Note: the PDK is modified. The flow below ran on IHP SG13G2 with a modified .lib file, in which the cells' delays, pin capacitances and power were randomly rescaled. The results are therefore not those of the original IHP SG13G2. The other PDK files (.lef, .gds, wire RC) are unchanged.

$ cat src/rtl/sig_change_logger.sv
// sig_change_logger: samples a bus of monitored signals on enabled clocks,
// turns every changed bit into a timestamped (time, id, value) event
// (lowest index first) and buffers the events in a show-ahead FIFO that
// is drained through a valid/ready port.
module sig_change_logger #(
  parameter  int NSIG  = 4,
  parameter  int TS_W  = 16,
  parameter  int DEPTH = 8,
  localparam int ID_W  = (NSIG > 1) ? $clog2(NSIG) : 1,
  localparam int CNT_W = $clog2(DEPTH) + 1
) (
  input  logic             clk,
  input  logic             rst_n,
  input  logic             en,
  input  logic [NSIG-1:0]  sig_in,
  output logic             ev_valid,
  input  logic             ev_ready,
  output logic [TS_W-1:0]  ev_time,
  output logic [ID_W-1:0]  ev_id,
  output logic             ev_value,
  output logic [CNT_W-1:0] count,
  output logic             overflow
);

  localparam int AW = (DEPTH > 1) ? $clog2(DEPTH) : 1;

  // Sampler state
  logic [TS_W-1:0] ts;
  logic [NSIG-1:0] prev;
  logic            armed;

  // Pending change set waiting to be serialized
  logic [NSIG-1:0] pend;
  logic [TS_W-1:0] pend_time;
  logic [NSIG-1:0] pend_val;

  // Event storage
  logic [TS_W-1:0]  mem_time [DEPTH];
  logic [ID_W-1:0]  mem_id   [DEPTH];
  logic [DEPTH-1:0] mem_val;
  logic [AW-1:0]    wr_ptr;
  logic [AW-1:0]    rd_ptr;
  logic [CNT_W-1:0] cnt;

  // Combinational control
  logic            pop;
  logic            full;
  logic            push;
  logic [ID_W-1:0] sel_id;
  logic [NSIG-1:0] sel_onehot;
  logic            sel_found;
  logic [NSIG-1:0] pend_after;
  logic [NSIG-1:0] change;
  logic            detect;
  logic            load;
  logic            drop;

  assign ev_valid = (cnt != '0);
  assign count    = cnt;
  assign ev_time  = mem_time[rd_ptr];
  assign ev_id    = mem_id[rd_ptr];
  assign ev_value = mem_val[rd_ptr];

  assign pop  = ev_valid & ev_ready;
  assign full = (cnt == CNT_W'(DEPTH));
  // A full FIFO still accepts a push when the head leaves in the same cycle.
  assign push = (pend != '0) && (!full || pop);

  // Lowest set bit of the pending mask selects the next event to emit
  always_comb begin
    sel_id     = '0;
    sel_onehot = '0;
    sel_found  = 1'b0;
    for (int unsigned i = 0; i < NSIG; i++) begin
      if (pend[i] && !sel_found) begin
        sel_id        = ID_W'(i);
        sel_onehot[i] = 1'b1;
        sel_found     = 1'b1;
      end
    end
  end

  // Pending mask as it stands after this cycle's push; a new change set may
  // only be accepted when this is empty, so a single-bit set leaving this
  // cycle makes room for back-to-back changes.
  assign pend_after = push ? (pend & ~sel_onehot) : pend;
  assign change     = armed ? (sig_in ^ prev) : '1;
  assign detect     = en && (change != '0);
  assign load       = detect && (pend_after == '0);
  assign drop       = detect && (pend_after != '0);

  // Timestamp counter and previous-sample register advance on enabled edges
  always_ff @(posedge clk or negedge rst_n) begin
    if (!rst_n) begin
      ts    <= '0;
      prev  <= '0;
      armed <= 1'b0;
    end else if (en) begin
      ts    <= ts + 1'b1;
      prev  <= sig_in;
      armed <= 1'b1;
    end
  end

  // Pending change set: drained bit by bit, reloaded when empty, sticky overflow on drop
  always_ff @(posedge clk or negedge rst_n) begin
    if (!rst_n) begin
      pend      <= '0;
      pend_time <= '0;
      pend_val  <= '0;
      overflow  <= 1'b0;
    end else begin
      if (load) begin
        pend      <= change;
        pend_time <= ts;
        pend_val  <= sig_in;
      end else begin
        pend      <= pend_after;
      end
      if (drop) begin
        overflow <= 1'b1;
      end
    end
  end

  // Event FIFO: write at wr_ptr, show-ahead read at rd_ptr, occupancy counter
  always_ff @(posedge clk or negedge rst_n) begin
    if (!rst_n) begin
      for (int unsigned i = 0; i < DEPTH; i++) begin
        mem_time[i] <= '0;
        mem_id[i]   <= '0;
      end
      mem_val <= '0;
      wr_ptr  <= '0;
      rd_ptr  <= '0;
      cnt     <= '0;
    end else begin
      if (push) begin
        mem_time[wr_ptr] <= pend_time;
        mem_id[wr_ptr]   <= sel_id;
        mem_val[wr_ptr]  <= |(pend_val & sel_onehot);
        wr_ptr           <= wr_ptr + 1'b1;
      end
      if (pop) begin
        rd_ptr <= rd_ptr + 1'b1;
      end
      case ({push, pop})
        2'b10:   cnt <= cnt + 1'b1;
        2'b01:   cnt <= cnt - 1'b1;
        default: cnt <= cnt;
      endcase
    end
  end

endmodule
$ cat config.mk
export PLATFORM = ihp-sg13g2
export DESIGN_NAME = sig_change_logger
export DESIGN_NICKNAME = d
export VERILOG_FILES = /design/src/rtl/sig_change_logger.sv
export SDC_FILE = /design/constraint.sdc
export NUM_CORES = 1
export LEC_CHECK = 0
export BUFFER_PORTS_ARGS = -buffer_cell sg13g2_buf_2
export CELL_PAD_IN_SITES_DETAIL_PLACEMENT = 0
export CELL_PAD_IN_SITES_GLOBAL_PLACEMENT = 2
export CORE_MARGIN = 20
export CORE_UTILIZATION = 45
export CTS_CLUSTER_SIZE = 5
export DETAILED_ROUTE_END_ITERATION = 10
export GPL_TIMING_DRIVEN = 0
export LIB_FILES = /design/modified/sg13g2_stdcell_typ_1p20V_25C.lib
export PLACE_DENSITY = 0.82
export SLEW_MARGIN = 30
export SYNTH_ARGS = -nofsm -noshare
export SYNTH_HDL_FRONTEND = slang
export SYNTH_SLANG_ARGS = --single-unit
$ cat constraint.sdc
create_clock -name clk -period 3.55 [get_ports clk]
set_clock_uncertainty 0.05 [all_clocks]
set_input_delay 0.355 -clock clk [delete_from_list [all_inputs] [get_ports clk]]
set_output_delay 0.355 -clock clk [all_outputs]
set_load 0.02 [all_outputs]
$ cat ihp-sg13g2_excerpts/config.mk
# From ihp-sg13g2/config.mk (excerpt)
# A value set with ?= is a default, which the design's own settings replace.
export DONT_USE_CELLS += \
sg13g2_lgcp_1 \
sg13g2_sighold \
sg13g2_slgcp_1 \
sg13g2_dfrbp_2
export CORE_MARGIN ?= 17.5
export PLACE_DENSITY ?= 0.65
export MIN_ROUTING_LAYER    ?= Metal2
export MAX_ROUTING_LAYER    ?= Metal5
$ cat ihp-sg13g2_excerpts/tech.lef
# From ihp-sg13g2/lef/sg13g2_tech.lef (excerpt)
LAYER Metal1
  TYPE ROUTING ;
  DIRECTION HORIZONTAL ;
  PITCH 0.42 ;
  WIDTH 0.16 ;
END Metal1
LAYER Metal2
  TYPE ROUTING ;
  DIRECTION VERTICAL ;
  PITCH 0.48 ;
  WIDTH 0.20 ;
END Metal2
LAYER Metal3
  TYPE ROUTING ;
  DIRECTION HORIZONTAL ;
  PITCH 0.42 ;
  WIDTH 0.20 ;
END Metal3
LAYER Metal4
  TYPE ROUTING ;
  DIRECTION VERTICAL ;
  PITCH 0.48 ;
  WIDTH 0.20 ;
END Metal4
LAYER Metal5
  TYPE ROUTING ;
  DIRECTION HORIZONTAL ;
  PITCH 0.42 ;
  WIDTH 0.20 ;
END Metal5
# From ihp-sg13g2/lef/sg13g2_stdcell.lef (excerpt)
SITE CoreSite
  CLASS CORE ;
  SIZE 0.48 BY 3.78 ;
END CoreSite
$ cat ihp-sg13g2_excerpts/setRC.tcl
# From ihp-sg13g2/setRC.tcl (excerpt)
# Resistance in kohm and capacitance in pF, per um of wire. Final timing uses extracted values instead.
set_layer_rc -layer Metal2 -resistance 2.53519E-03 -capacitance 1.69121E-04
set_layer_rc -layer Metal3 -resistance 1.54329E-03 -capacitance 1.82832E-04
set_layer_rc -layer Metal4 -resistance 6.31424E-04 -capacitance 1.66454E-04
set_layer_rc -layer Metal5 -resistance 6.84051E-04 -capacitance 8.57431E-05
set_wire_rc -signal -resistance 2.07259E-03 -capacitance 1.73072E-04
set_wire_rc -clock -resistance 2.48603E-03 -capacitance 1.44812E-04
$ cat ihp-sg13g2_excerpts/modified/cells.lib
/* modified .lib (not the original values) */
/* An excerpt, not the whole library; the values are the modified ones that the flow read. Cells:
   for some kinds of gate, the type with the most instances after synthesis of run 1. Some cells of
   the worst setup path after layout of run 1 are included. Some of that path's arcs have their
   delay table, with only the index points near the path's slews and loads. Of an arc's conditions,
   only those that set its delay on the path are kept. The other tables are samples, cut to their
   first index points. Other cells, attributes and tables are omitted. */
/* /design/modified/sg13g2_stdcell_typ_1p20V_25C.lib (modified) */
library (sg13g2_stdcell_typ_1p20V_25C) {
  delay_model : table_lookup;
  capacitive_load_unit (1,pf);
  leakage_power_unit : "1pW";
  time_unit : "1ns";
  voltage_unit : "1V";
  nom_voltage : 1.2;
  power_lut_template (POWER_7x7ds1) {
    variable_1 : input_transition_time;
    variable_2 : total_output_net_capacitance;
  }
  lu_table_template (TIMING_DELAY_7x7ds1) {
    variable_1 : input_net_transition;
    variable_2 : total_output_net_capacitance;
  }
  power_lut_template (passive_POWER_7x1ds1) {
    variable_1 : input_transition_time;
  }
  cell (sg13g2_a21oi_1) {
    area : 9.072;
    cell_leakage_power : 162.557;
    pin (Y) {
      direction : "output";
      function : "!((A1*A2)+B1)";
    }
    pin (A1) {
      direction : "input";
      capacitance : 0.00304406;
    }
    pin (A2) {
      direction : "input";
      capacitance : 0.00307998;
    }
    pin (B1) {
      direction : "input";
      capacitance : 0.00290707;
    }
  }
  cell (sg13g2_a21oi_2) {
    area : 14.5152;
    pin (Y) {
      direction : "output";
      function : "!((A1*A2)+B1)";
      timing () {
        related_pin : "B1";
        timing_sense : negative_unate;
        timing_type : combinational;
        when : "(A1 * !A2)";
        cell_fall (TIMING_DELAY_7x7ds1) {
          index_1 ("0.0966, 0.174, 0.3294, 0.6408");
          index_2 ("0.001, 0.0468");
          values ( \
            "0.0280183, 0.0851915", \
            "0.0353537, 0.109611", \
            "0.0442201, 0.146134", \
            "0.0560766, 0.199786" \
          );
        }
      }
    }
    pin (A1) {
      direction : "input";
      capacitance : 0.00587117;
    }
    pin (A2) {
      direction : "input";
      capacitance : 0.00614108;
    }
    pin (B1) {
      direction : "input";
      capacitance : 0.00569651;
    }
  }
  cell (sg13g2_and2_1) {
    area : 9.072;
    cell_leakage_power : 187.15;
    pin (X) {
      direction : "output";
      function : "(A*B)";
      timing () {
        related_pin : "A";
        timing_sense : positive_unate;
        timing_type : combinational;
        cell_rise (TIMING_DELAY_7x7ds1) {
          index_1 ("0.0186, 0.0966, 0.174");
          index_2 ("0.001, 0.0234, 0.039");
          values ( \
            "0.0623196, 0.126977, 0.168058", \
            "0.092578, 0.15815, 0.19916", \
            "0.112434, 0.178783, 0.220005" \
          );
        }
      }
    }
    pin (A) {
      direction : "input";
      capacitance : 0.00254256;
    }
    pin (B) {
      direction : "input";
      capacitance : 0.00253612;
    }
  }
  cell (sg13g2_buf_1) {
    area : 7.2576;
    cell_leakage_power : 284.618;
    pin (X) {
      direction : "output";
      function : "A";
    }
    pin (A) {
      direction : "input";
      capacitance : 0.00305558;
    }
  }
  cell (sg13g2_buf_16) {
    area : 45.36;
    pin (X) {
      direction : "output";
      function : "A";
      timing () {
        related_pin : "A";
        timing_sense : positive_unate;
        timing_type : combinational;
        cell_fall (TIMING_DELAY_7x7ds1) {
          index_1 ("0.0186, 0.0966");
          index_2 ("0.001, 0.3744, 0.624");
          values ( \
            "0.0492359, 0.101057, 0.128943", \
            "0.0781225, 0.130953, 0.158771" \
          );
        }
      }
    }
    pin (A) {
      direction : "input";
      capacitance : 0.0230174;
    }
  }
  cell (sg13g2_dfrbpq_1) {
    area : 48.9888;
    cell_leakage_power : 878.088;
    pin (Q) {
      direction : "output";
      function : "IQ";
      timing () {
        related_pin : "CLK";
        timing_sense : non_unate;
        timing_type : rising_edge;
        cell_fall (TIMING_DELAY_7x7ds1) {
          index_1 ("0.0186, 0.0966, 0.174");
          index_2 ("0.001, 0.0234, 0.039, 0.0648");
          values ( \
            "0.146571, 0.198662, 0.231544, 0.285816", \
            "0.182299, 0.23451, 0.267523, 0.321766", \
            "0.206318, 0.258502, 0.291478, 0.345704" \
          );
        }
      }
    }
    pin (CLK) {
      direction : "input";
      capacitance : 0.00382216;
      internal_power () {
        rise_power (passive_POWER_7x1ds1) {
          index_1 ("0.0186, 0.0966, 0.174");
          values ( \
            "0.00762229, 0.00735574, 0.00737396" \
          );
        }
      }
    }
    pin (D) {
      direction : "input";
      capacitance : 0.00195908;
    }
    pin (RESET_B) {
      direction : "input";
      capacitance : 0.00701959;
    }
    ff (IQ,IQN) {
      clear : "RESET_B'";
      clocked_on : "CLK";
      next_state : "D";
    }
  }
  cell (sg13g2_inv_1) {
    area : 5.4432;
    cell_leakage_power : 161.288;
    pin (Y) {
      direction : "output";
      function : "!(A)";
      timing () {
        related_pin : "A";
        timing_sense : negative_unate;
        timing_type : combinational;
        cell_rise (TIMING_DELAY_7x7ds1) {
          index_1 ("0.0186, 0.0966");
          index_2 ("0.001, 0.0234, 0.039");
          values ( \
            "0.0146009, 0.0602768, 0.0909773", \
            "0.0282817, 0.0904391, 0.122363" \
          );
        }
      }
    }
    pin (A) {
      direction : "input";
      capacitance : 0.00355564;
    }
  }
  cell (sg13g2_mux2_1) {
    area : 18.144;
    cell_leakage_power : 554.263;
    pin (X) {
      direction : "output";
      function : "(!S*A0)+(S*A1)";
      timing () {
        related_pin : "S";
        timing_sense : negative_unate;
        timing_type : combinational;
        when : "(A0 * !A1)";
        cell_fall (TIMING_DELAY_7x7ds1) {
          index_1 ("0.174, 0.3294, 0.6408");
          index_2 ("0.001, 0.0234, 0.039");
          values ( \
            "0.168141, 0.225463, 0.257129", \
            "0.19469, 0.252094, 0.283673", \
            "0.233523, 0.290947, 0.322609" \
          );
        }
      }
      internal_power () {
        related_pin : "S";
        rise_power (POWER_7x7ds1) {
          index_1 ("0.0186, 0.0966");
          index_2 ("0.001, 0.0234, 0.039");
          values ( \
            "0.00553683, 0.005769, 0.00578577", \
            "0.00548111, 0.00570151, 0.00573713" \
          );
        }
      }
    }
    pin (A0) {
      direction : "input";
      capacitance : 0.00367033;
    }
    pin (A1) {
      direction : "input";
      capacitance : 0.00380769;
    }
    pin (S) {
      direction : "input";
      capacitance : 0.00666641;
    }
  }
  cell (sg13g2_nand2_1) {
    area : 7.2576;
    cell_leakage_power : 118.619;
    pin (Y) {
      direction : "output";
      function : "!(A*B)";
    }
    pin (A) {
      direction : "input";
      capacitance : 0.00314566;
    }
    pin (B) {
      direction : "input";
      capacitance : 0.00324615;
    }
  }
  cell (sg13g2_nand3_1) {
    area : 9.072;
    pin (Y) {
      direction : "output";
      function : "!(A*B*C)";
      timing () {
        related_pin : "C";
        timing_sense : negative_unate;
        timing_type : combinational;
        cell_rise (TIMING_DELAY_7x7ds1) {
          index_1 ("0.0186, 0.0966");
          index_2 ("0.001, 0.0234");
          values ( \
            "0.02354, 0.0719206", \
            "0.0463152, 0.104694" \
          );
        }
      }
    }
    pin (A) {
      direction : "input";
      capacitance : 0.00313895;
    }
    pin (B) {
      direction : "input";
      capacitance : 0.00328034;
    }
    pin (C) {
      direction : "input";
      capacitance : 0.0032473;
    }
  }
  cell (sg13g2_nor2_1) {
    area : 7.2576;
    cell_leakage_power : 163.359;
    pin (Y) {
      direction : "output";
      function : "!(A+B)";
    }
    pin (A) {
      direction : "input";
      capacitance : 0.00325353;
    }
    pin (B) {
      direction : "input";
      capacitance : 0.00312339;
    }
  }
  cell (sg13g2_nor4_2) {
    area : 21.7728;
    pin (Y) {
      direction : "output";
      function : "!(A+B+C+D)";
      timing () {
        related_pin : "A";
        timing_sense : negative_unate;
        timing_type : combinational;
        cell_rise (TIMING_DELAY_7x7ds1) {
          index_1 ("0.0966, 0.174, 0.3294");
          index_2 ("0.001, 0.0468");
          values ( \
            "0.146226, 0.440968", \
            "0.164046, 0.46187", \
            "0.188253, 0.498592" \
          );
        }
      }
    }
    pin (A) {
      direction : "input";
      capacitance : 0.006162;
    }
    pin (B) {
      direction : "input";
      capacitance : 0.00611736;
    }
    pin (C) {
      direction : "input";
      capacitance : 0.0060691;
    }
    pin (D) {
      direction : "input";
      capacitance : 0.00592135;
    }
  }
  cell (sg13g2_o21ai_1) {
    area : 9.072;
    cell_leakage_power : 321.666;
    pin (Y) {
      direction : "output";
      function : "!((A1+A2)*B1)";
      timing () {
        related_pin : "A1";
        timing_sense : negative_unate;
        timing_type : combinational;
        cell_rise (TIMING_DELAY_7x7ds1) {
          index_1 ("0.0186, 0.0966");
          index_2 ("0.001, 0.0234, 0.039");
          values ( \
            "0.0401049, 0.134176, 0.19859", \
            "0.057209, 0.153619, 0.218203" \
          );
        }
      }
    }
    pin (A1) {
      direction : "input";
      capacitance : 0.00475389;
    }
    pin (A2) {
      direction : "input";
      capacitance : 0.00471025;
    }
    pin (B1) {
      direction : "input";
      capacitance : 0.00452558;
    }
  }
  cell (sg13g2_or2_1) {
    area : 9.072;
    cell_leakage_power : 250.471;
    pin (X) {
      direction : "output";
      function : "(A+B)";
      timing () {
        related_pin : "A";
        timing_sense : positive_unate;
        timing_type : combinational;
        cell_rise (TIMING_DELAY_7x7ds1) {
          index_1 ("0.0186, 0.0966");
          index_2 ("0.001, 0.0234");
          values ( \
            "0.0563667, 0.122341", \
            "0.0935304, 0.160028" \
          );
        }
      }
    }
    pin (A) {
      direction : "input";
      capacitance : 0.00266625;
    }
    pin (B) {
      direction : "input";
      capacitance : 0.00248089;
    }
  }
  cell (sg13g2_xnor2_1) {
    area : 14.5152;
    cell_leakage_power : 315.523;
    pin (Y) {
      direction : "output";
      function : "!(A^B)";
      timing () {
        related_pin : "A";
        timing_sense : non_unate;
        timing_type : combinational;
        cell_rise (TIMING_DELAY_7x7ds1) {
          index_1 ("0.0186, 0.0966");
          index_2 ("0.001, 0.0234, 0.039");
          values ( \
            "0.0304618, 0.104392, 0.154754", \
            "0.0458852, 0.122406, 0.172972" \
          );
        }
      }
      internal_power () {
        related_pin : "B";
        rise_power (POWER_7x7ds1) {
          index_1 ("0.0186, 0.0966, 0.174");
          index_2 ("0.001, 0.0234, 0.039");
          values ( \
            "0.00803421, 0.00800082, 0.00781854", \
            "0.00769364, 0.00785287, 0.00781418", \
            "0.00769928, 0.00786695, 0.00781141" \
          );
        }
      }
    }
    pin (A) {
      direction : "input";
      capacitance : 0.00573423;
    }
    pin (B) {
      direction : "input";
      capacitance : 0.00519008;
    }
  }
}
# results with the modified .lib
* Word-level counts from Yosys, hierarchy flattened
Cells that the tools add are included.
W data, S select, Z words.
** Storage, ports and cells
- Flip-flop bits (word level) :: 208
** Operators by class
- Add/sub/neg operators :: 5
- $lt $le $gt $ge :: 6
- Equality and inequality tests :: 3
- Multiplexer cells :: 30
- Bitwise logic cells :: 7
- Reductions and logical operators :: 21
** Operators by type and width (number)
- $bwmux W128 :: 1
- $bmux W16 S3 :: 1
- $demux W16 S3 :: 1
- $mux W16 :: 3
- $add A16 B1 Y16 const B :: 1
- $bwmux W16 :: 1
- $reduce_bool A4 Y1 :: 4
- $mux W4 :: 3
- $mux W2 :: 5
- $logic_and A1 B1 Y1 :: 9
- $mux W1 :: 9
- $and A4 B4 Y4 :: 2
- $bwmux W8 :: 1
- $ge A4 B4 Y1 const B :: 2
- $lt A3 B4 Y1 const B :: 2
- $not A3 Y4 :: 2
- $pmux W4 S2 :: 1
- $add A3 B1 Y3 const B :: 2
- $bmux W2 S3 :: 1
- $demux W2 S3 :: 1
- $add A4 B1 Y4 const B :: 1
- $eq A4 B4 Y1 const B :: 1
- $logic_not A1 Y1 :: 4
- $logic_not A4 Y1 :: 1
- other kinds (13) :: 13

* Logic depth before layout (Yosys ltp)
Gate-level depths: netlist of run 1.
- Depth in word-level cells :: 16
- Depth in mapped cells :: 9

* Least setup slack after synthesis of run 1
Ideal clock, no wire load.
- Path type :: register to output
- From :: register rd_ptr[0]
- To :: output port ev_id[0]
- Arrival time :: 948 ps
- Data required time :: 3145 ps
- Slack :: 2197 ps
- Cell stages (with the launch flop) :: 5
- Path buffers :: 2
- Cell sequence :: dfrbpq_1 > buf_1 > buf_1 > mux4_1 > mux2_1
** On the way
- Word-level cells in the longest chain between the ends :: 4
** Ends and longest elaborated chain
- start: declaration :: RTL line 42 : logic [AW-1:0] rd_ptr;
- start signal: assignment :: RTL line 145 : rd_ptr <= rd_ptr + 1'b1;
- $not A3 Y4 (implied by the code) :: RTL line 61 : assign ev_id = mem_id[rd_ptr];
- $bmux W2 S3 :: RTL line 61
- $mux W2 (implied by the code) (2 in series) :: RTL line 61
- end: declaration :: RTL line 19 : output logic [ID_W-1:0] ev_id,
Every way passes these cells. The select of a mux whose other input is x is not followed.

* Worst setup path after layout of run 1
- From :: register pend[1]
- To :: register mem_time[22] (netlist name)
** On the way
- Word-level cells in the longest chain between the ends :: 2
** Ends and longest elaborated chain
- start: declaration :: RTL line 33 : logic [NSIG-1:0] pend;
- start signal: assignment :: RTL line 114 : pend <= change;
- start signal: assignment :: RTL line 118 : pend <= pend_after;
- $reduce_bool A4 Y1 :: RTL line 67 : assign push = (pend != '0) && (!full || pop);
- $logic_and A1 B1 Y1 :: RTL line 67
- end signal: indexed assignment :: RTL line 139 : mem_time[wr_ptr] <= pend_time;
- end: declaration :: RTL line 38 : logic [TS_W-1:0] mem_time [DEPTH];
Every way passes these cells.
A chain may end at the register's enable or synchronous reset.

* Use of the excerpt's cells after synthesis of run 1
** Cells by type
- dfrbpq_1 :: number 208, total area 10189.7 um^2
- mux2_1 :: number 181, total area 3284.1 um^2
- buf_1 :: number 27, total area 196.0 um^2
- xnor2_1 :: number 22, total area 319.3 um^2
- nand2_1 :: number 20, total area 145.2 um^2
- o21ai_1 :: number 15, total area 136.1 um^2
- nand3_1 :: number 13, total area 117.9 um^2
- nor2_1 :: number 13, total area 94.3 um^2
- a21oi_1 :: number 5, total area 45.4 um^2
- and2_1 :: number 5, total area 45.4 um^2
- buf_16 :: number 3, total area 136.1 um^2
- a21oi_2 :: number 2, total area 29.0 um^2
- or2_1 :: number 2, total area 18.1 um^2
- inv_1 :: number 2, total area 10.9 um^2
- nor4_2 :: number 1, total area 21.8 um^2
- other types (19) :: number 120, total area 2632.7 um^2
- total :: number 639, total area 17421.9 um^2

* Slew, load and delay along the final worst setup path of run 1
With extracted wires. A load is pins plus wire; the timer also models wire resistance, so a delay can differ from the table's value at that load.
** Launch
- Path type :: register to register
- Launch clock arrival :: 0.2620 ns
** Arc by arc
- dfrbpq_1 :: pins CLK to Q, edges rise to fall, input wire delay 0.0000 ns, input transition 0.0183 ns, output load 0.0243 pF, cell delay 0.2002 ns, arrival at the output 0.4622 ns
- buf_16 :: pins A to X, edges fall to fall, input wire delay 0.0003 ns, input transition 0.0763 ns, output load 0.0079 pF, cell delay 0.0716 ns, arrival at the output 0.5340 ns
- buf_1 :: pins A to X, edges fall to fall, input wire delay 0.0001 ns, input transition 0.0153 ns, output load 0.0402 pF, cell delay 0.1120 ns, arrival at the output 0.6461 ns
- nor4_2 :: pins A to Y, edges fall to rise, input wire delay 0.0006 ns, input transition 0.1007 ns, output load 0.0204 pF, cell delay 0.2717 ns, arrival at the output 0.9184 ns
- a21oi_2 :: pins B1 to Y, edges rise to fall, input wire delay 0.0000 ns, input transition 0.2413 ns, output load 0.0124 pF, cell delay 0.0607 ns, arrival at the output 0.9791 ns
- buf_8 :: pins A to X, edges fall to fall, input wire delay 0.0001 ns, input transition 0.0602 ns, output load 0.0091 pF, cell delay 0.0669 ns, arrival at the output 1.0461 ns
- buf_1 :: pins A to X, edges fall to fall, input wire delay 0.0001 ns, input transition 0.0160 ns, output load 0.0354 pF, cell delay 0.1040 ns, arrival at the output 1.1502 ns
- nor2b_2 :: pins B_N to Y, edges fall to fall, input wire delay 0.0004 ns, input transition 0.0896 ns, output load 0.0220 pF, cell delay 0.1405 ns, arrival at the output 1.2911 ns
- nand3_1 :: pins C to Y, edges fall to rise, input wire delay 0.0002 ns, input transition 0.0545 ns, output load 0.0133 pF, cell delay 0.0630 ns, arrival at the output 1.3543 ns
- buf_8 :: pins A to X, edges rise to rise, input wire delay 0.0001 ns, input transition 0.0569 ns, output load 0.0360 pF, cell delay 0.0684 ns, arrival at the output 1.4228 ns
- buf_1 :: pins A to X, edges rise to rise, input wire delay 0.0004 ns, input transition 0.0248 ns, output load 0.1142 pF, cell delay 0.2873 ns, arrival at the output 1.7105 ns
- buf_16 :: pins A to X, edges rise to rise, input wire delay 0.0043 ns, input transition 0.3638 ns, output load 0.0433 pF, cell delay 0.1309 ns, arrival at the output 1.8458 ns
- buf_1 :: pins A to X, edges rise to rise, input wire delay 0.0019 ns, input transition 0.0313 ns, output load 0.1084 pF, cell delay 0.2776 ns, arrival at the output 2.1253 ns
- mux2_1 :: pins S to X, edges rise to fall, input wire delay 0.0025 ns, input transition 0.3453 ns, output load 0.0046 pF, cell delay 0.2057 ns, arrival at the output 2.3336 ns
** At the end point
- Arrival time :: 2.3336 ns
- Data required time :: 3.6493 ns
- Slack :: 1.3157 ns

# results with the modified .lib
==> results of run 1 <==
==> routing by layer <==
metal   part of all wire, %  track usage, %
Metal5                    0               0
Metal4                  1.1           0.235
Metal3                   45            12.4
Metal2                   54            19.1
==> stage by stage <==
stage          std cells  hold WS, ns  worst slack [ns]  power [uW]  utilization, %
2_1_floorplan        639        0.176              2.20        4600               -
3_3_place_gp         671        0.193             0.470        5160            46.8
3_5_place_dp         758        0.199              1.30        5360            48.5
4_1_cts              816        0.198              1.30        8070            54.8
5_1_grt              816        0.210              1.18        8350            54.8
6_report             816        0.207              1.32        8030            54.8
==> final cells by class <==
type | count | share of cell area, %
Buffer | 58 | 3.72
Clock inverter | 1 | 0.0350
Sequential cell | 208 | 49.1
Inverter | 2 | 0.0525
Timing Repair Buffer | 119 | 4.44
Multi-Input combinational cell | 371 | 31.1
Clock buffer | 57 | 11.5
==> worst max-delay path, cell delays in order, from the launching register on <==
cell and delay, ns:
dfrbpq_1 0.20, buf_16 0.07, buf_1 0.11, nor4_2 0.27, a21oi_2 0.06, buf_8 0.07
buf_1 0.10, nor2b_2 0.14, nand3_1 0.06, buf_8 0.07, buf_1 0.29, buf_16 0.13
buf_1 0.28, mux2_1 0.21
==> flip-flops by register name (all words and copies together), names as in the netlist <==
signal     count
mem_val        8
armed          1
count          4
ts            16
overflow       1
rd_ptr         3
pend           4
mem_time     128
mem_id        16
prev           4
pend_time     16
pend_val       4
wr_ptr         3
==> logic make-up (layout without fill, tap and decap cells) <==
group | after synthesis | count (layout) | synth area share [%]
buffers and inverters | 60 | 237 | 4.49
DFF | 208 | 208 | 58.5
xor gates and xnor gates | 28 | 28 | 2.33
AOI/OAI and AO/OA | 27 | 27 | 1.59
muxes | 231 | 231 | 28.5
and+or+nand+nor | 85 | 85 | 4.56
==> worst paths after layout <==
path	start	end	cells past startpoint
worst max-delay path	pend[1]$_DFF_PN0_	mem_time[22]$_DFFE_PN0P_	13
worst min-delay path	mem_val[1]$_DFFE_PN0P_	mem_val[1]$_DFFE_PN0P_	2
worst max register to register	pend[1]$_DFF_PN0_	mem_time[22]$_DFFE_PN0P_	13
worst min register to register	mem_val[1]$_DFFE_PN0P_	mem_val[1]$_DFFE_PN0P_	2
max in group asynchronous	rst_n	pend_time[14]$_DFFE_PN0P_	5
min in group asynchronous	rst_n	ts[2]$_DFFE_PN0P_	3
==> power breakdown <==
group	switching [uW]	total, uW	internal [uW]
clock network	1080	2710	1630
registers	250	3000	2740
logic	1300	2330	1030
==> synth_stat cells <==
cell | number | area (um2)
nor2b_1 | 3 | 27.2
o21ai_1 | 15 | 136
nor2_1 | 13 | 94.3
or3_1 | 1 | 12.7
mux2_2 | 12 | 240
nor2b_2 | 2 | 25.4
mux4_1 | 38 | 1450
buf_1 | 27 | 196
nand2_1 | 20 | 145
nand4_1 | 8 | 87.1
buf_2 | 14 | 127
nand3_1 | 13 | 118
nand2_2 | 2 | 21.8
or4_2 | 1 | 16.3
inv_1 | 2 | 10.9
dfrbpq_1 | 208 | 10200
buf_4 | 2 | 29.0
nor3_2 | 2 | 32.7
nand2b_1 | 4 | 36.3
buf_16 | 3 | 136
and4_1 | 1 | 14.5
and2_1 | 5 | 45.4
buf_8 | 12 | 283
mux2_1 | 181 | 3280
nor3_1 | 3 | 27.2
a21o_1 | 3 | 38.1
a21oi_2 | 2 | 29.0
nor4_2 | 1 | 21.8
xnor2_1 | 22 | 319
a21oi_1 | 5 | 45.4
nand3b_1 | 4 | 50.8
a221oi_1 | 2 | 29.0
xor2_1 | 6 | 87.1
or2_1 | 2 | 18.1
==> impl_metrics.json, run 1 <==
{
  "leakagePower_uw": 1.99,
  "diodes": 0,
  "drc": 0,
  "h-tree-depth": 3,
  "vias": 5681,
  "gr-total-overflow": 0,
  "fp.dieArea_um2": 56100,
  "post_dp_cell_area_um2": 18300,
  "drt-metal2-wl_mm": 17.1,
  "grt_pass1_wl_mm": 48.5,
  "ys_seq_area_share_pct": 58.5,
  "drv_cap": 0,
  "final_cell_mix": "dfrbpq_1, mux2_1, buf_1, buf_16, buf_2",
  "clkTransAtPathRegs_ns": 0.02,
  "yosysWarnings": 1,
  "hp-class": "flip-flop to flip-flop",
  "cp.arrival_ns": 2.33,
  "avgSynthCellArea_um2": 27.3,
  "ys_types": 34,
  "clk_path_buf_depth": 3,
  "setup_viol": 0,
  "grt_max_degree": 9,
  "synth.net_count": 647,
  "post-dp-hpwl_mm": 23.8,
  "drt_iter0_markers": 244,
  "grt_setup_unrepaired": "false",
  "mostFrequentLayoutCell": "dfrbpq_1",
  "power_density_nw_per_um2": 387,
  "cp_max_fo": 8,
  "pin_count": 33,
  "drt_first_pass_iters": 4,
  "die_h_um": 237,
  "routed_via_density": 6.96,
  "post_cts.repair.setup_buffers": 0,
  "wirelength_mm": 31.9,
  "die_x_um": 237,
  "drv_fanout": 0,
  "ys_ff_latch": 208,
  "r2r_setup_slack_ns": 1.32,
  "worst_slew_pin_slew_ns": 0.474,
  "cts_tree": "built",
  "cts_made_buffers": 51,
  "areaGrowthSynthToFinish_pct": 19.0,
  "hold_viol_final": 0,
  "initial_core_util_pct": 46.0,
  "ctsResizeCount": 0,
  "end_kind": "flip-flop",
  "final_nets": 819,
  "slew_headroom_pct": 81.1,
  "crit_type": "flip-flop to flip-flop",
  "grt_pass1_vias": 6223,
  "clock-sinks": 208,
  "cts_root_buf": "buf_8",
  "fin_crit_sh_pct": 62.9,
  "row_count": 51,
  "gp_congestion": 0.480,
  "grt_usage_pct": 7.76,
  "syn_inst": 639,
  "metal3WireLength_mm": 14.5,
  "finalSetupTns_ns": 0,
  "ctsHoldBuffers": 0,
  "nFillCells": 1802,
  "port_buffers": 32,
  "wl_metal4_um": 342,
  "core_area_um2": 37800,
  "wl_per_cell_um": 39.1,
  "drv_slew": 0,
  "ant_nets": 0,
  "multiInputGateArea_um2": 6450,
  "run_status": "finished clean",
  "fmax_mhz": 448,
  "critPathLaunchType": "flip-flop",
  "area.sequential_um2": 10200,
  "clock_latency_ns": 0.27,
  "required_ns": 3.65,
  "design_area_um2": 20700,
  "syn_area_um2": 17400,
  "tap_cells": 0,
  "drive_above_1_share_pct": 17.5,
  "max-vdd-ir-drop_mv": 3.28,
  "antenna_found_initial": 0,
  "layout_min_cycle_time_ns": 2.23
}
Power figures use the tool's default switching activity.
==> run 2: changes to the inputs <==
--- a/config.mk
+++ b/config.mk
@@ -9,7 +9,7 @@
 export CELL_PAD_IN_SITES_DETAIL_PLACEMENT = 0
 export CELL_PAD_IN_SITES_GLOBAL_PLACEMENT = 2
 export CORE_MARGIN = 20
-export CORE_UTILIZATION = 45
+export CORE_UTILIZATION = 43
 export CTS_CLUSTER_SIZE = 5
 export DETAILED_ROUTE_END_ITERATION = 10
 export GPL_TIMING_DRIVEN = 0
==> constraint.sdc (replaced) <==
create_clock -name clk -period 1.9 [get_ports clk]
set_clock_uncertainty 0.05 [all_clocks]
set_input_delay 0.19 -clock clk [delete_from_list [all_inputs] [get_ports clk]]
set_output_delay 0.19 -clock clk [all_outputs]
set_load 0.02 [all_outputs]
# results with the modified .lib
==> impl_metrics.json, run 2 (synthesis results as in run 1) <==
{
  "run_status": "finished clean",
  "grt_pass1_wl_mm": 48.6,
  "worst_slew_pin_slew_ns": 0.513,
  "final_nets": 824,
  "drive_above_1_share_pct": 18.9,
  "max-vdd-ir-drop_mv": 12.2,
  "end_kind": "primary output",
  "h-tree-depth": 3,
  "grt_setup_unrepaired": "false",
  "clk_path_buf_depth": 3,
  "use_metal2_pct": 17.9,
  "initial_core_util_pct": 44.1,
  "gr-total-overflow": 0,
  "crit_type": "flip-flop to primary output",
  "row_count": 52,
  "power_uw": 15000,
  "diodes": 0,
  "post-dp-hpwl_mm": 23.8,
  "drc": 0,
  "setup_viol": 0,
  "core_area_um2": 39500,
  "preCtsSetupSlack_ns": -0.379,
  "tap_cells": 0,
  "slew_headroom_pct": 79.6,
  "wl_per_cell_um": 39.1,
  "grt_pass1_vias": 6346,
  "antenna_found_initial": 0,
  "cts_root_buf": "buf_8",
  "top_register": "mem_time",
  "layout_min_cycle_time_ns": 1.77,
  "hold_viol_final": 0,
  "ant_nets": 0,
  "drv_fanout": 0,
  "fmax_mhz": 564,
  "fp.dieArea_um2": 58200,
  "ctsHoldBuffers": 0,
  "port_buffers": 32,
  "die_h_um": 241,
  "areaGrowthSynthToFinish_pct": 19.5,
  "top_usage_layer": "Metal2",
  "die_x_um": 241,
  "cts_made_buffers": 51,
  "clock-sinks": 208,
  "gp_congestion": 0.479,
  "hold_ws_ns": 0.0531,
  "drt_iter0_markers": 210,
  "cts_tree": "built",
  "grt_use_metal3_pct": 12.2,
  "nFillCells": 1974,
  "fin_util_pct": 52.7,
  "wirelength_mm": 32.1,
  "largest_register_ffs": 128,
  "clock_latency_ns": 0.26,
  "mostFrequentLayoutCell": "dfrbpq_1",
  "drv_slew": 0,
  "leakagePower_uw": 2.12,
  "final_cell_mix": "dfrbpq_1, mux2_1, buf_1, buf_2, buf_16",
  "routed_via_density": 6.91,
  "grt_max_degree": 9,
  "clkTransAtPathRegs_ns": 0.02,
  "grt_usage_pct": 7.37,
  "pin_count": 33,
  "vias": 5670,
  "fin_crit_sh_pct": 93.4,
  "hp-class": "input pin to flip-flop",
  "cp_max_fo": 8,
  "required_ns": 1.66,
  "fin_ws_ns": 0.126,
  "drv_cap": 0,
  "critPathLaunchType": "flip-flop",
  "power_density_nw_per_um2": 721,
  "drt_first_pass_iters": 4,
  "cp.arrival_ns": 1.53,
  "grtUsagemetal4_pct": 0
}
-- run 2: repair_timing --
action                                  in CTS  in global routing
gates resized for setup                      9                  7
endpoints found under the setup margin      34                 39
pin swaps                                    1                  1
setup buffers                                1                  3
-- run 2: critical path: stages, from the launching register on --
cell and delay, ns:
dfrbpq_1 0.16, buf_1 0.12, buf_1 0.18, buf_1 0.32, mux4_1 0.27, mux2_1 0.14
buf_2 0.09
-- run 2: final timing paths --
path,cells after the start,to,slack [ns],start
max reg2reg,13,mem_time[61]$_DFFE_PN0P_,0.14,count[3]$_DFFE_PN0P_
min in group asynchronous,3,count[3]$_DFFE_PN0P_,0.38,rst_n
min reg2reg,2,mem_val[1]$_DFFE_PN0P_,0.21,mem_val[1]$_DFFE_PN0P_
min,3,ts[2]$_DFFE_PN0P_,0.05,en
max,6,ev_id[0],0.13,rd_ptr[0]$_DFFE_PN0P_
max in group asynchronous,6,mem_time[89]$_DFFE_PN0P_,0.75,rst_n
-- run 2: cell type report --
type	count	area, um2	area share, %
Inverter	2	10.9	0.0523
Sequential cell	208	10200	48.9
Clock inverter	1	7.26	0.0349
Clock buffer	57	2390	11.5
Multi-Input combinational cell	371	6450	31.0
Timing Repair Buffer	124	1000	4.81
Buffer	58	771	3.70
-- run 2: through the flow --
stage / TNS, ns / instance area [um2] / instances
after detailed placement: -9.44 / 18400 / 759
after floorplan: 0 / 17400 / 639
final: 0 / 20800 / 821
after CTS: 0 / 20800 / 818
after global placement: -190.41 / 17700 / 671
after global routing: 0 / 20800 / 821
-- run 2: per-layer routing --
metal / part of all wire (%) / wire length (um)
Metal3: 46 / 14700
Metal4: 1.7 / 543
Metal5: 0 / 0
Metal2: 52 / 16800
-- run 2: where the power goes --
part,switching (uW),internal (uW),total (uW)
sequential,467,5130,5600
clock,1980,3040,5020
combinational,2450,1940,4390
==> run 3: changes to the inputs <==
--- a/config.mk
+++ b/config.mk
@@ -9,12 +9,13 @@
 export CELL_PAD_IN_SITES_DETAIL_PLACEMENT = 0
 export CELL_PAD_IN_SITES_GLOBAL_PLACEMENT = 2
 export CORE_MARGIN = 20
-export CORE_UTILIZATION = 43
+export CORE_UTILIZATION = 45
 export CTS_CLUSTER_SIZE = 5
 export DETAILED_ROUTE_END_ITERATION = 10
 export GPL_TIMING_DRIVEN = 0
 export LIB_FILES = /design/modified/sg13g2_stdcell_typ_1p20V_25C.lib
 export PLACE_DENSITY = 0.82
+export SETUP_SLACK_MARGIN = 0.3
 export SLEW_MARGIN = 30
 export SYNTH_ARGS = -nofsm -noshare
 export SYNTH_HDL_FRONTEND = slang
==> constraint.sdc (replaced) <==
create_clock -name clk -period 2.02 [get_ports clk]
set_clock_uncertainty 0.05 [all_clocks]
set_input_delay 0.202 -clock clk [delete_from_list [all_inputs] [get_ports clk]]
set_output_delay 0.202 -clock clk [all_outputs]
set_load 0.02 [all_outputs]
# results with the modified .lib
==> impl_metrics.json, run 3 (synthesis results as in run 1) <==
{
  "clkTransAtPathRegs_ns": 0.02,
  "tap_cells": 0,
  "wirelength_mm": 32.0,
  "ctsHoldBuffers": 0,
  "largest_register_ffs": 128,
  "initial_core_util_pct": 46.0,
  "die_h_um": 237,
  "grt_max_degree": 9,
  "slew_headroom_pct": 81.2,
  "post_dp_cell_area_um2": 18300,
  "antenna_found_initial": 0,
  "preCtsSetupSlack_ns": -0.227,
  "drc": 0,
  "die_x_um": 237,
  "gr-total-overflow": 0,
  "run_status": "finished clean",
  "clock-sinks": 208,
  "fin_ws_ns": 0.405,
  "power_density_nw_per_um2": 680,
  "hp-class": "input pin to flip-flop",
  "grt_setup_unrepaired": "true",
  "cts_made_buffers": 51,
  "drv_cap": 0,
  "vias": 5651,
  "top_register": "mem_time",
  "pin_count": 33,
  "cts_tree": "built",
  "grt_pass1_vias": 6252,
  "max-vdd-ir-drop_mv": 5.62,
  "ant_nets": 0,
  "final_nets": 822,
  "cp.arrival_ns": 1.36,
  "post-dp-hpwl_mm": 23.8,
  "clk_path_buf_depth": 3,
  "h-tree-depth": 3,
  "hold_ws_ns": 0.0591,
  "setup_viol": 0,
  "critPathLaunchType": "flip-flop",
  "wl_per_cell_um": 39.0,
  "nFillCells": 1793,
  "hold_viol_final": 0,
  "power_uw": 14200,
  "areaGrowthSynthToFinish_pct": 19.9,
  "grt_usage_pct": 7.77,
  "drive_above_1_share_pct": 19.8,
  "clock_latency_ns": 0.27,
  "drt_iter0_markers": 267,
  "row_count": 51,
  "core_area_um2": 37800,
  "required_ns": 1.77,
  "final_cell_mix": "dfrbpq_1, mux2_1, buf_1, buf_2, buf_16",
  "diodes": 0,
  "fp.dieArea_um2": 56100,
  "mostFrequentLayoutCell": "dfrbpq_1",
  "end_kind": "primary output",
  "cts_root_buf": "buf_8",
  "layout_min_cycle_time_ns": 1.61,
  "gp_congestion": 0.480,
  "cp_max_fo": 8,
  "fin_crit_sh_pct": 79.9,
  "worst_slew_pin_slew_ns": 0.473,
  "grt_pass1_wl_mm": 48.5,
  "drv_fanout": 0,
  "port_buffers": 32,
  "leakagePower_uw": 1.99,
  "fin_util_pct": 55.2,
  "drv_slew": 0,
  "fmax_mhz": 619,
  "routed_via_density": 6.90,
  "drt_first_pass_iters": 4,
  "crit_type": "flip-flop to primary output",
  "design_area_um2": 20900
}
==> run 3: cell count changes in the layout (fill, tap and decap cells not counted), sizes merged <==
cell / delta
buf: -2
==> run 3: per-stage QoR <==
step,TNS (ns),cells
after floorplan,0,639
after global placement,-164.79,671
after detailed placement,-5.41,758
after CTS,0,819
after global routing,0,819
final,0,819
==> run 3: worst paths after layout <==
| kind | from | end | slack, ns | cells past startpoint |
|---|---|---|---|---|
| worst max-delay path | rd_ptr[1]$_DFFE_PN0P_ | ev_id[0] | 0.41 | 6 |
| worst min-delay path | en | ts[2]$_DFFE_PN0P_ | 0.06 | 3 |
| worst max register to register | pend[1]$_DFF_PN0_ | mem_id[14]$_DFFE_PN0P_ | 0.41 | 13 |
| worst min register to register | mem_val[1]$_DFFE_PN0P_ | mem_val[1]$_DFFE_PN0P_ | 0.21 | 2 |
| max in group asynchronous | rst_n | mem_time[73]$_DFFE_PN0P_ | 0.93 | 5 |
| min in group asynchronous | rst_n | ts[2]$_DFFE_PN0P_ | 0.36 | 3 |
==> run 3: area by class of cell <==
cell class / instances / area [um2] / area share [%]
Sequential cell: 208 / 10200 / 48.8
Buffer: 58 / 773 / 3.70
Clock buffer: 57 / 2390 / 11.4
Inverter: 2 / 10.9 / 0.0521
Timing Repair Buffer: 122 / 1060 / 5.09
Clock inverter: 1 / 7.26 / 0.0348
Multi-Input combinational cell: 371 / 6450 / 30.9
==> run 3: report_power, final <==
part	switching, uW	internal (uW)
registers	444	4820
clock network	1890	2860
logic	2300	1870
==> run 3: routing by layer <==
metal,GRT usage [%],vias to the layer above,wire [um]
Metal1,-,2886,-
Metal2,19.1,2702,17200
Metal3,12.4,57,14400
Metal4,0.235,6,327
Metal5,0,-,13
==> run 3: repair_timing <==
action | in CTS | in global routing
pin swaps | 3 | 3
setup endpoints to repair | 95 | 50
setup buffers | 3 | 0
gates resized for setup | 23 | 10
==> run 3: worst max-delay path, stage by stage (launching register included) <==
cell and delay, ns:
dfrbpq_1 0.16, buf_1 0.08, buf_1 0.14, buf_1 0.30, mux4_1 0.19, mux2_1 0.15
buf_2 0.09
